`src/rtl/regfile_write_arbiter.sv`:
```
// rtl/regfile_write_arbiter.sv - shares the register-file write port between WB and an in-order multi-cycle result FIFO
// Optional forced-drain starvation guard: `define STARVE_GUARD_EN
module regfile_write_arbiter #(
    parameter  int DATA_W       = 32,
    parameter  int ADDR_W       = 5,
    parameter  int FIFO_DEPTH   = 4,
    parameter  int STARVE_LIMIT = 8,
    localparam int PTR_W        = $clog2(FIFO_DEPTH),
    localparam int CNT_W        = PTR_W + 1
) (
    input  logic              clk_i,
    input  logic              rst_ni,
    input  logic              wb_valid_i,
    input  logic [ADDR_W-1:0] wb_reg_i,
    input  logic [DATA_W-1:0] wb_data_i,
    input  logic              mc_valid_i,
    output logic              mc_ready_o,
    input  logic [ADDR_W-1:0] mc_reg_i,
    input  logic [DATA_W-1:0] mc_data_i,
    output logic              wb_stall_o,
    output logic              rf_we_o,
    output logic [ADDR_W-1:0] rf_waddr_o,
    output logic [DATA_W-1:0] rf_wdata_o,
    output logic [31:0]       pend_mask_o,
    output logic [CNT_W-1:0]  pend_count_o
);

    logic [ADDR_W-1:0]     reg_q  [FIFO_DEPTH];
    logic [DATA_W-1:0]     data_q [FIFO_DEPTH];
    logic [FIFO_DEPTH-1:0] live_q, live_d;
    logic [PTR_W-1:0]      rd_ptr_q, rd_ptr_d, wr_ptr_q, wr_ptr_d;
    logic [CNT_W-1:0]      count_q, count_d;
    logic                  rf_we_q, rf_we_d;
    logic [ADDR_W-1:0]     rf_waddr_q, rf_waddr_d;
    logic [DATA_W-1:0]     rf_wdata_q, rf_wdata_d;
    logic                  full, head_valid, head_live, force_drain;
    logic                  wb_grant, fifo_grant, push, pop;

    assign full       = (count_q == CNT_W'(FIFO_DEPTH));
    assign head_valid = (count_q != '0);
    assign head_live  = head_valid && live_q[rd_ptr_q];

`ifdef STARVE_GUARD_EN
    localparam int SC_W = $clog2(STARVE_LIMIT + 1);
    logic [SC_W-1:0] starve_q, starve_d;

    assign force_drain = head_live && (starve_q == SC_W'(STARVE_LIMIT));

    always_comb begin
        starve_d = starve_q;
        if (fifo_grant || !head_valid) begin
            starve_d = '0;
        end else if (wb_grant && head_live) begin
            starve_d = starve_q + SC_W'(1);
        end
    end

    always_ff @(posedge clk_i or negedge rst_ni) begin
        if (!rst_ni) starve_q <= '0;
        else         starve_q <= starve_d;
    end
`else
    assign force_drain = 1'b0;
`endif

    assign wb_stall_o = force_drain;
    assign mc_ready_o = !full;
    assign wb_grant   = wb_valid_i && (wb_reg_i != '0) && !force_drain;
    assign fifo_grant = !wb_grant && head_live;
    // A killed head is discarded even while WB owns the port.
    assign pop        = fifo_grant || (head_valid && !live_q[rd_ptr_q]);
    // Reg-0 results are accepted from the unit but never stored.
    assign push       = mc_valid_i && !full && (mc_reg_i != '0);

    always_comb begin
        live_d = live_q;
        if (wb_grant) begin
            for (int i = 0; i < FIFO_DEPTH; i++) begin
                if (reg_q[i] == wb_reg_i) live_d[i] = 1'b0;
            end
        end
        if (pop)  live_d[rd_ptr_q] = 1'b0;
        if (push) live_d[wr_ptr_q] = 1'b1;

        rd_ptr_d = pop  ? rd_ptr_q + PTR_W'(1) : rd_ptr_q;
        wr_ptr_d = push ? wr_ptr_q + PTR_W'(1) : wr_ptr_q;
        count_d  = count_q + CNT_W'(push) - CNT_W'(pop);

        rf_we_d    = wb_grant || fifo_grant;
        rf_waddr_d = '0;
        rf_wdata_d = '0;
        if (wb_grant) begin
            rf_waddr_d = wb_reg_i;
            rf_wdata_d = wb_data_i;
        end else if (fifo_grant) begin
            rf_waddr_d = reg_q[rd_ptr_q];
            rf_wdata_d = data_q[rd_ptr_q];
        end
    end

    always_comb begin
        pend_mask_o = '0;
        for (int i = 0; i < FIFO_DEPTH; i++) begin
            if (live_q[i]) pend_mask_o[reg_q[i]] = 1'b1;
        end
    end

    always_ff @(posedge clk_i or negedge rst_ni) begin
        if (!rst_ni) begin
            live_q     <= '0;
            rd_ptr_q   <= '0;
            wr_ptr_q   <= '0;
            count_q    <= '0;
            rf_we_q    <= 1'b0;
            rf_waddr_q <= '0;
            rf_wdata_q <= '0;
        end else begin
            live_q     <= live_d;
            rd_ptr_q   <= rd_ptr_d;
            wr_ptr_q   <= wr_ptr_d;
            count_q    <= count_d;
            rf_we_q    <= rf_we_d;
            rf_waddr_q <= rf_waddr_d;
            rf_wdata_q <= rf_wdata_d;
        end
    end

    // Payload storage needs no reset; live_q qualifies every slot.
    always_ff @(posedge clk_i) begin
        if (push) begin
            reg_q[wr_ptr_q]  <= mc_reg_i;
            data_q[wr_ptr_q] <= mc_data_i;
        end
    end

    assign rf_we_o      = rf_we_q;
    assign rf_waddr_o   = rf_waddr_q;
    assign rf_wdata_o   = rf_wdata_q;
    assign pend_count_o = count_q;

endmodule

```
`config.mk`:
```
export PLATFORM = ihp-sg13g2
export DESIGN_NAME = regfile_write_arbiter
export DESIGN_NICKNAME = d
export VERILOG_FILES = /design/src/rtl/regfile_write_arbiter.sv
export SDC_FILE = /design/constraint.sdc
export NUM_CORES = 1
export LEC_CHECK = 0
export CAP_MARGIN = 10
export CORE_AREA = 18 18 192 195
export CTS_CLUSTER_DIAMETER = 100
export DETAILED_ROUTE_END_ITERATION = 10
export DIE_AREA = 0 0 210 213
export DONT_BUFFER_PORTS = 1
export PLACE_DENSITY = 0.75
export REMOVE_ABC_BUFFERS = 1
export SYNTH_ARGS = -nofsm -noshare
export SYNTH_HDL_FRONTEND = slang
export SYNTH_SLANG_ARGS = --single-unit
```
`constraint.sdc`:
```
create_clock -name clk_i -period 2.7 [get_ports clk_i]
set_clock_uncertainty 0.2 [all_clocks]
set_input_delay 0.27 -clock clk_i [delete_from_list [all_inputs] [get_ports clk_i]]
set_output_delay 0.27 -clock clk_i [all_outputs]
set_load 0.05 [all_outputs]
```
==> results of run 1 <==
==> what timing repair did <==
action                                  in CTS  in global routing
hold buffers                                81                  1
endpoints found under the hold margin      236                  1
gates resized for setup                      0                  0
endpoints found under the setup margin       0                  0
==> cell type report <==
type | instances | area share
flip-flops and latches | 197 | 0.454
multi-input cells | 458 | 0.324
repair buffers | 148 | 0.0864
clock buffers | 49 | 0.0707
tie cells | 149 | 0.0508
inverters | 51 | 0.0130
clock inverters | 5 | 0.00128
==> through the flow <==
step | setup WS (ns) | total power [mW] | cell area, um^2 | setup TNS (ns) | utilization
after global routing | 0.353 | 13.6 | 21300 | 0 | 0.704
after CTS | 0.522 | 13.1 | 21200 | 0 | 0.702
after detailed placement | 0.645 | 10.3 | 18400 | 0 | 0.607
final | 0.522 | 13.1 | 21300 | 0 | 0.704
after floorplan | -0.370 | 9.56 | 17900 | -38.42 | -
after global placement | 0.757 | 10.1 | 18400 | 0 | 0.607
==> sequential cells by signal (all words and copies together), names as in the netlist <==
register and count:
wr_ptr_q 2, reg_q 20, rf_waddr_o 5, rd_ptr_q 2, rf_wdata_o 32, rf_we_o 1, data_q 128, pend_count_o 3
live_q 4
==> worst max-delay path, stage by stage (launching register included) <==
cell           delay [ns]
dfrbpq_1             0.19
buf_1                0.31
nor3_1               0.15
nand2b_1             0.13
nor2_1               0.34
buf_1                0.22
a22oi_1              0.08
dlygate4sd3_1        0.39
inv_1                0.03
==> layer usage <==
layer   vias to the layer above  share of wire  track usage
Metal1                     3424              -            -
Metal2                     3266           0.52        0.280
Metal3                      297           0.43        0.161
Metal4                        4          0.049      0.00410
Metal5                        -        0.00041            0
==> cells in the final DEF (no fill, tap or decap), types with 4 or more instances in the layout <==
cell,count
buf_1,58
and3_1,14
buf_16,16
buf_2,7
dfrbpq_1,197
buf_8,33
xor2_1,15
o21ai_1,4
nand4_1,5
and2_1,10
mux2_1,144
mux4_1,38
nor3_1,21
nand2_1,48
xnor2_1,11
inv_1,56
nor2b_1,11
tiehi,148
nor2_1,11
dlygate4sd3_1,82
a22oi_1,106
==> worst max path at each step <==
stage	start	end	slack [ns]	depth (start not counted)
final	pend_count_o[0]	rf_waddr_o[0]	0.52	8
after global routing	pend_count_o[0]	rf_waddr_o[0]	0.35	8
after CTS	pend_count_o[0]	rf_waddr_o[0]	0.52	8
after detailed placement	pend_count_o[0]	rf_wdata_o[4]	0.64	8
after global placement	pend_count_o[0]	rf_wdata_o[6]	0.76	8
after floorplan	pend_count_o[0]	live_q[1]	-0.37	5
==> cells by family after synthesis <==
group | synth area share
flops | 0.538
mux | 0.226
buf+inv | 0.0766
simple gates | 0.0647
compound gates | 0.0723
xor+xnor | 0.0210
other cells | 0.000809
==> where the power goes <==
part / total (mW) / internal, mW / switching, mW
sequential: 6.80 / 5.84 / 0.961
combinational: 3.65 / 1.88 / 1.77
clock: 2.66 / 1.76 / 0.892
==> reports/qor.csv, run 1 <==
metric,value,unit
CTS tree,done,
clock-pin slew of the registers on the worst-case setup and hold paths,0.03,ns
largest driver fanout on the critical path,8,
Post-CTS Setup Repair Bufs,0,
status,"complete, but fails checks",
kind of end point of the critical path,flop,
register area share after synthesis,0.538,
fraction of synthesized cell area taken by the top area cell type,0.538,
peak supply drop,11.0,mV
root buffer cell,buf_8,
area of combinational cells with multiple inputs,6900,um^2
pin count of the biggest net entering global routing,50,
Final Cycle Share,0.807,
total standard cell area after synthesis,17900,um^2
latest clock arrival within the worst-skew pair,0.37,ns
number of pins exceeding their max-slew limit in the final report,0,
final instance count without filler cells,1057,
leading register cell type out of synthesis,dfrbpq_1,
first-pass iteration count of the detailed router,5,
gr ovfl total,0,
critical path start-end classification,reg2reg,
hold wc startpoint,wb_reg_i[2],
routed length per instance,35.0,um
post-layout minimum cycle time,2.18,ns
startpoint class of the critical path,flop,
total clock sinks,197,
via total after detailed routing,6991,
post-route DRC violation count,0,
via count of the first global-routing pass,7168,
effective utilization at floorplan,0.594,
Area Growth Syn to Fin,18.6,%
DIE AREA,44700,um^2
number of nets in the layout,1132,
Leak,739,nW
Final HPWL DP,26.4,mm
layout cell share with drive strength beyond 1,0.0577,
leading cell types by count after synthesis,"dfrbpq_1 (197), mux2_1 (144), a22oi_1 (106)",
ratio of total power to cell area,616,nW/um^2
transition time at the pin with the least slew margin,0.470,ns
R2R cell count,8,
cells taking the most area after synthesis,"dfrbpq_1 (54%), mux2_1 (15%), mux4_1 (8.1%)",
TritonCTS buffer count,49,
total of warnings raised by yosys,1,
number of antenna violations at the first check in global routing,0,
via/cell ratio,6.61,
max cap viols,0,
number of violations reported at the end of detailed-routing iteration 0,490,
number of well taps,0,
global-route wire length before repair,55.0,mm
register bit total from synthesis,197,
wire length on Metal2,19.4,mm
final antenna diode count,0,
number of port buffers,0,
endpoint of the worst hold path,live_q[2],
FMAX,459,MHz
pins over their fanout limit,1,
Hold/Removal Path Class,in2reg,
post-synthesis cell type with the largest combined area,dfrbpq_1,
amount of wire on Metal4 after detailed routing,1.82,mm
routed wire length,37.0,mm
Post-Synthesis Cells,801,
remaining max-slew budget at the tightest pin,0.812,
final weighted congestion in routability-driven placement,0.579,
number of cells after detailed placement,913,
RSZ-0062 raised after global routing,no,
vertical extent of the die,213,um
floorplan row count,46,
Clock Tree Buf Depth,3,
reg-to-reg endpoint,rf_waddr_o[0],
H-tree Lvls,5,
Register-to-Register Setup Slack,0.52,ns
register area,9650,um^2
floorplan core area,30200,um^2
WP data arrival,2.23,ns
final hold violation count,0,
horizontal extent of the die,210,um
Mean Syn Cell Area,22.4,um^2
minimum hold slack,0.0102,ns
FF-to-FF Start,pend_count_o[0],
most frequent cell after synthesis,dfrbpq_1,
final setup violating endpoints,0,
all-layer global routing usage,0.107,
number of ports placed on the die boundary,153,
Metal3 WL,15.8,mm
data required time of the critical path,2.76,ns
"Distinct cells, synth",33,
post-route ant nets,0,
violations in the final reports,max-fanout violations,
worst hold path stage count,4,
number of filler cells placed in the layout,1232,
No activity file was read; power rests on OpenSTA's default activity.
==> run 2: changes to the inputs <==
Settings changed: CORE_AREA 18 18 192 195 to 18 18 198 201, DIE_AREA 0 0 210 213 to 0 0 216 219, PLACE_DENSITY 0.75 to 0.73.
Clock period 2.7 ns to 1.95 ns, I/O delays scaled along.
==> run 2 against run 1 <==
Compared with the run above:
- the flow still finishes with violations (max-fanout violations)
- sequential power increased by 38%
- wire length decreased by 4.1%
- critical path type is now reg2out
- global-route usage decreased by 1.0 points
- sequential cell count unchanged
- register-to-register slack got worse by 0.41 ns
- sequential share of layout area decreased by 0.35 points
- clock-buffer cell count unchanged
- worst setup slack got worse by 0.42 ns
- cell area increased by 0.79%
==> reports/qor.csv, run 2 (synthesis gave the netlist of run 1 again) <==
metric,value,unit,change
startpoint class of the critical path,flop,,
DIE AREA,47300,um^2,+5.8%
Hold/Removal Path Class,in2reg,,
max cap viols,0,,unchanged
number of pins exceeding their max-slew limit in the final report,0,,unchanged
post-layout minimum cycle time,1.85,ns,
total clock sinks,197,,unchanged
number of nets in the layout,1139,,+0.62%
Area Growth Syn to Fin,19.6,%,
final antenna diode count,0,,unchanged
all-layer global routing usage,0.0969,,-0.0105
area of combinational cells with multiple inputs,6910,um^2,+0.16%
"flip-flop count of the largest register, all copies and words added",128,,unchanged
CTS tree,done,,
H-tree Lvls,5,,unchanged
via count of the first global-routing pass,7018,,-2.1%
effective utilization at floorplan,0.551,,-0.0430
Clock Tree Buf Depth,3,,unchanged
horizontal extent of the die,216,um,+2.9%
status,"complete, but fails checks",,
ratio of total power to cell area,845,nW/um^2,+37%
WP data arrival,1.46,ns,-0.77 ns
routed wire length,35.5,mm,-4.1%
via/cell ratio,6.36,,-3.8%
root buffer cell,buf_8,,
number of port buffers,0,,unchanged
final instance area,21400,um^2,+0.79%
pins over their fanout limit,1,,unchanged
largest driver fanout on the critical path,8,,unchanged
gr ovfl total,0,,unchanged
Metal3 WL,15.7,mm,-0.13%
kind of end point of the critical path,output port,,
data required time of the critical path,1.55,ns,-1.21 ns
Final HPWL DP,25.1,mm,-4.9%
floorplan core area,32600,um^2,+7.8%
number of well taps,0,,unchanged
remaining max-slew budget at the tightest pin,0.832,,+0.0191
"most common cell after layout, fill and taps aside",dfrbpq_1,,
global-route wire length before repair,52.4,mm,-4.6%
critical path start-end classification,reg2out,,
Final Cycle Share,0.949,,
final setup violating endpoints,0,,unchanged
Leak,874,nW,+18%
first-pass iteration count of the detailed router,5,,unchanged
post-route DRC violation count,0,,unchanged
clock-pin slew of the registers on the worst-case setup and hold paths,0.03,ns,about the same
vertical extent of the die,219,um,+2.8%
routed length per instance,33.3,um,-4.8%
"Most flops, register",data_q,,
final hold violation count,0,,unchanged
transition time at the pin with the least slew margin,0.422,ns,-0.0478 ns
wire length on Metal2,18.6,mm,-3.9%
pin count of the biggest net entering global routing,50,,unchanged
post-route ant nets,0,,unchanged
highest-count cells in the layout ignoring fill and taps,"dfrbpq_1 (196), tiehi (148), mux2_1 (144)",,
layout cell share with drive strength beyond 1,0.0724,,+0.0147
number of antenna violations at the first check in global routing,0,,unchanged
via total after detailed routing,6772,,-3.1%
final weighted congestion in routability-driven placement,0.569,,-1.7%
number of ports placed on the die boundary,153,,unchanged
violations in the final reports,max-fanout violations,,
latest clock arrival within the worst-skew pair,0.37,ns,about the same
peak supply drop,11.7,mV,+6.4%
RSZ-0062 raised after global routing,no,,
register area,9650,um^2,about the same
TritonCTS buffer count,49,,unchanged
worst hold path stage count,5,,+1
amount of wire on Metal4 after detailed routing,1.07,mm,-41%
cell area reported after detailed placement,18400,um^2,+0.46%
floorplan row count,48,,+4.3%
FMAX,540,MHz,
Total Power,18.1,mW,+38%
number of violations reported at the end of detailed-routing iteration 0,406,,-17%
number of filler cells placed in the layout,1435,,+16%
R2R cell count,6,,-2
## run 2: area by class of cell
| type | instances | share of cell area |
|---|---|---|
| clock inverters | 5 | 0.00127 |
| repair buffers | 155 | 0.0930 |
| flip-flops and latches | 197 | 0.450 |
| clock buffers | 49 | 0.0701 |
| inverters | 51 | 0.0129 |
| multi-input cells | 458 | 0.322 |
| tie cells | 149 | 0.0504 |
## run 2: through the flow
step | worst slack [ns] | utilization | TNS (ns) | cells | hold slack (ns)
final | 0.0987 | 0.658 | 0 | 1064 | 0.0129
after global routing | 0.00127 | 0.658 | 0 | 1064 | 0.0102
after global placement | 0.105 | 0.566 | 0 | 914 | 0.107
after floorplan | -1.12 | - | -161.90 | 855 | 0.0883
after CTS | 0.00177 | 0.655 | 0 | 1052 | 0.000658
after detailed placement | 0.0326 | 0.566 | 0 | 914 | 0.109
## run 2: critical path, stage by stage, from the launching register on
cell	delay, ns
dfrbpq_1	0.24
nor2b_1	0.14
nor2b_1	0.35
a22oi_1	0.13
nand2_1	0.23
## run 2: worst paths after layout
path / to / slack, ns / start
setup / recovery: pend_mask_o[12] / 0.1 / live_q[3]
hold / removal: live_q[1] / 0.01 / wb_reg_i[3]
setup reg to reg: rf_waddr_o[1] / 0.11 / rd_ptr_q[1]
hold reg to reg: data_q[0][14] / 0.12 / data_q[0][14]
max in group asynchronous: rf_wdata_o[5] / 0.60 / rst_ni
min in group asynchronous: rf_waddr_o[4] / 0.45 / rst_ni
## run 2: metal layers
layer / track usage / share of wire
Metal5: 0 / 0.00037
Metal4: 0 / 0.030
Metal3: 0.154 / 0.44
Metal2: 0.245 / 0.53
## run 2: power by group
part / switching (mW) / internal [mW]
Sequential: 1.30 / 8.09
Clock: 1.23 / 2.44
Combinational: 2.39 / 2.67
## run 2: what timing repair did
item | in CTS | in global routing
hold buffers | 84 | 0
hold endpoints to repair | 242 | 0
endpoints found under the setup margin | 0 | 50
setup buffers | 0 | 4
resized for setup | 0 | 5
==> run 3: changes to the inputs <==
Settings changed: RECOVER_POWER set to 100, SLEW_MARGIN set to 10.
==> run 3 against run 2 <==
Compared with the run above:
- wire length about the same
- critical endpoint is now pend_mask_o[4]
- utilization down 0.22 points
- first-iteration DRC count fell by 0.49%
- clock power about the same
- clock-buffer cell count stayed put
- largest cell class unchanged
- via count up 0.47%
- the flow still finishes with violations (max-fanout violations)
- final cell count stayed put
- critical path depth is the same
- non-clock buffer count stayed put
- global-route usage is the same
==> reports/qor.csv, run 3 (synthesis gave the netlist of run 1 again) <==
metric,value,unit,change
part of the total power dissipated in combinational logic,0.277,,-0.002
final hold violation count,0,,unchanged
WP data arrival,1.45,ns,about the same
effective utilization at floorplan,0.551,,unchanged
"Most flops, register",data_q,,
clock-pin slew of the registers on the worst-case setup and hold paths,0.03,ns,about the same
RSZ-0062 raised after global routing,no,,
Crit path top cell by count,nor2b_1,,
horizontal extent of the die,216,um,unchanged
Total Power,18.1,mW,-0.26%
via total after detailed routing,6804,,+0.47%
wire length on Metal2,18.6,mm,-0.45%
pins over their fanout limit,1,,unchanged
pre-CTS setup slack,0.0326,ns,unchanged
all-layer global routing usage,0.0969,,unchanged
DIE AREA,47300,um^2,unchanged
number of ports placed on the die boundary,153,,unchanged
gr ovfl total,0,,unchanged
part of the total power dissipated in the clock network,0.203,,about the same
vertical extent of the die,219,um,unchanged
Switching Share,0.271,,+0.000308
final instance count without filler cells,1064,,unchanged
H-tree Lvls,5,,unchanged
highest-count cells in the layout ignoring fill and taps,"dfrbpq_1 (196), tiehi (148), mux2_1 (144)",,
Hold/Removal Path Class,in2reg,,
first-pass iteration count of the detailed router,4,,-1
floorplan core area,32600,um^2,unchanged
final weighted congestion in routability-driven placement,0.569,,unchanged
Clock Tree Buf Depth,3,,unchanged
Metal3 WL,15.8,mm,about the same
number of nets in the layout,1139,,unchanged
"flip-flop count of the largest register, all copies and words added",128,,unchanged
largest driver fanout on the critical path,8,,unchanged
peak supply drop,11.7,mV,-0.20%
number of antenna violations at the first check in global routing,0,,unchanged
latest clock arrival within the worst-skew pair,0.37,ns,about the same
via count of the first global-routing pass,7018,,unchanged
number of well taps,0,,unchanged
slowest library cell on the worst path,nor2b_1,,
final instance area,21400,um^2,-0.34%
part of the power in registers,0.519,,about the same
data required time of the critical path,1.55,ns,about the same
number of filler cells placed in the layout,1449,,+0.98%
pin count of the biggest net entering global routing,50,,unchanged
FMAX,541,MHz,+0.16%
final antenna diode count,0,,unchanged
post-route ant nets,0,,unchanged
cell area reported after detailed placement,18400,um^2,unchanged
post-layout minimum cycle time,1.85,ns,-0.00295 ns
number of pins exceeding their max-slew limit in the final report,0,,unchanged
critical path start-end classification,reg2out,,
violations in the final reports,max-fanout violations,,
max cap viols,0,,unchanged
floorplan row count,48,,unchanged
area of combinational cells with multiple inputs,6900,um^2,-0.13%
final setup violating endpoints,0,,unchanged
Final Cycle Share,0.948,,-0.00151
internal cell power,13.2,mW,-0.30%
status,"complete, but fails checks",,
number of violations reported at the end of detailed-routing iteration 0,404,,-0.49%
number of port buffers,0,,unchanged
global-route wire length before repair,52.4,mm,unchanged
net load switching power,4.91,mW,-0.14%
number of cells after detailed placement,914,,unchanged
ratio of total power to cell area,845,nW/um^2,about the same
total clock sinks,197,,unchanged
kind of end point of the critical path,output port,,
routed length per instance,33.3,um,about the same
layout cell share with drive strength beyond 1,0.0592,,-0.0132
final worst slack,0.102,ns,+0.00295 ns
Area Growth Syn to Fin,19.2,%,
worst-path cell chain,nor2b_1 -> nor2b_1 -> a22oi_1 -> nand2_1,,
root buffer cell,buf_8,,
uppermost layer routed,Metal5,,
Leak,875,nW,+0.12%
via/cell ratio,6.39,,+0.47%
"most common cell after layout, fill and taps aside",dfrbpq_1,,
register area,9650,um^2,unchanged
CTS tree,done,,
TritonCTS buffer count,49,,unchanged
routed wire length,35.4,mm,about the same
transition time at the pin with the least slew margin,0.415,ns,-0.00768 ns
startpoint class of the critical path,flop,,
slowest cell delay on critical path,0.32,ns,-0.03 ns
post-route DRC violation count,0,,unchanged
Final HPWL DP,25.1,mm,unchanged
amount of wire on Metal4 after detailed routing,1.11,mm,+4.1%
remaining max-slew budget at the tightest pin,0.835,,+0.00306
-- run 3: cell count changes in the layout (fill, tap and decap cells not counted) --
| cell | before | now |
|---|---|---|
| buf_1 | 51 | 63 |
| nor2_1 | 10 | 11 |
| buf_4 | 5 | 0 |
| buf_2 | 12 | 6 |
| buf_8 | 36 | 35 |
| nor2_2 | 2 | 1 |
| a21oi_1 | 3 | 4 |
| a21oi_2 | 2 | 1 |
-- run 3: power groups by stage --
stage / Sequential [mW] / Clock, mW / Combinational (mW)
floorplan: 9.35 / 0 / 3.89
global placement: 9.41 / 0 / 4.70
detailed placement: 9.45 / 0 / 4.77
CTS: 9.41 / 3.70 / 4.98
global route: 9.56 / 3.87 / 5.38
finish: 9.39 / 3.67 / 5.01
-- run 3: critical path: cells and delay by family, from the launching register on --
| kind | cells | cell delay, ns |
|---|---|---|
| flops | 1 | 0.23 |
| simple gates | 3 | 0.70 |
| compound gates | 1 | 0.15 |
-- run 3: repair_timing --
item,4_1_cts,5_1_grt
resized for setup,0,5
endpoints found under the hold margin,242,0
setup buffers,0,4
endpoints found under the setup margin,0,50
hold buffers,84,0
-- run 3: final cells by class --
type                       count  area share
clock buffer                  49      0.0704
clock inverter                 5     0.00127
inverter                      51      0.0130
multi-input combinational    458       0.323
sequential                   197       0.452
tie                          149      0.0506
timing repair buffer         155      0.0903
-- run 3: layer usage --
layer   vias up  track usage
Metal1     3432            -
Metal3      215        0.154
Metal2     3153        0.245
Metal5        -            0
Metal4        4            0
-- run 3: path summary, 6_finish.rpt --
check	start	slack, ns	endpoint	cells after the start
max reg2reg	rd_ptr_q[1]	0.12	rf_waddr_o[1]	6
max in group asynchronous	rst_ni	0.59	rf_wdata_o[5]	4
min reg2reg	data_q[0][14]	0.12	data_q[0][14]	1
max	live_q[1]	0.10	pend_mask_o[4]	4
min	wb_reg_i[1]	0.01	live_q[3]	5
min in group asynchronous	rst_ni	0.45	rf_waddr_o[4]	2
-- run 3: stage by stage --
| step | TNS (ns) | util | hold WS [ns] |
|---|---|---|---|
| after floorplan | -161.90 | - | 0.0883 |
| after global placement | 0 | 0.566 | 0.107 |
| after detailed placement | 0 | 0.566 | 0.109 |
| after CTS | 0 | 0.655 | 0.000658 |
| after global routing | 0 | 0.656 | 0.0103 |
| final | 0 | 0.656 | 0.0125 |
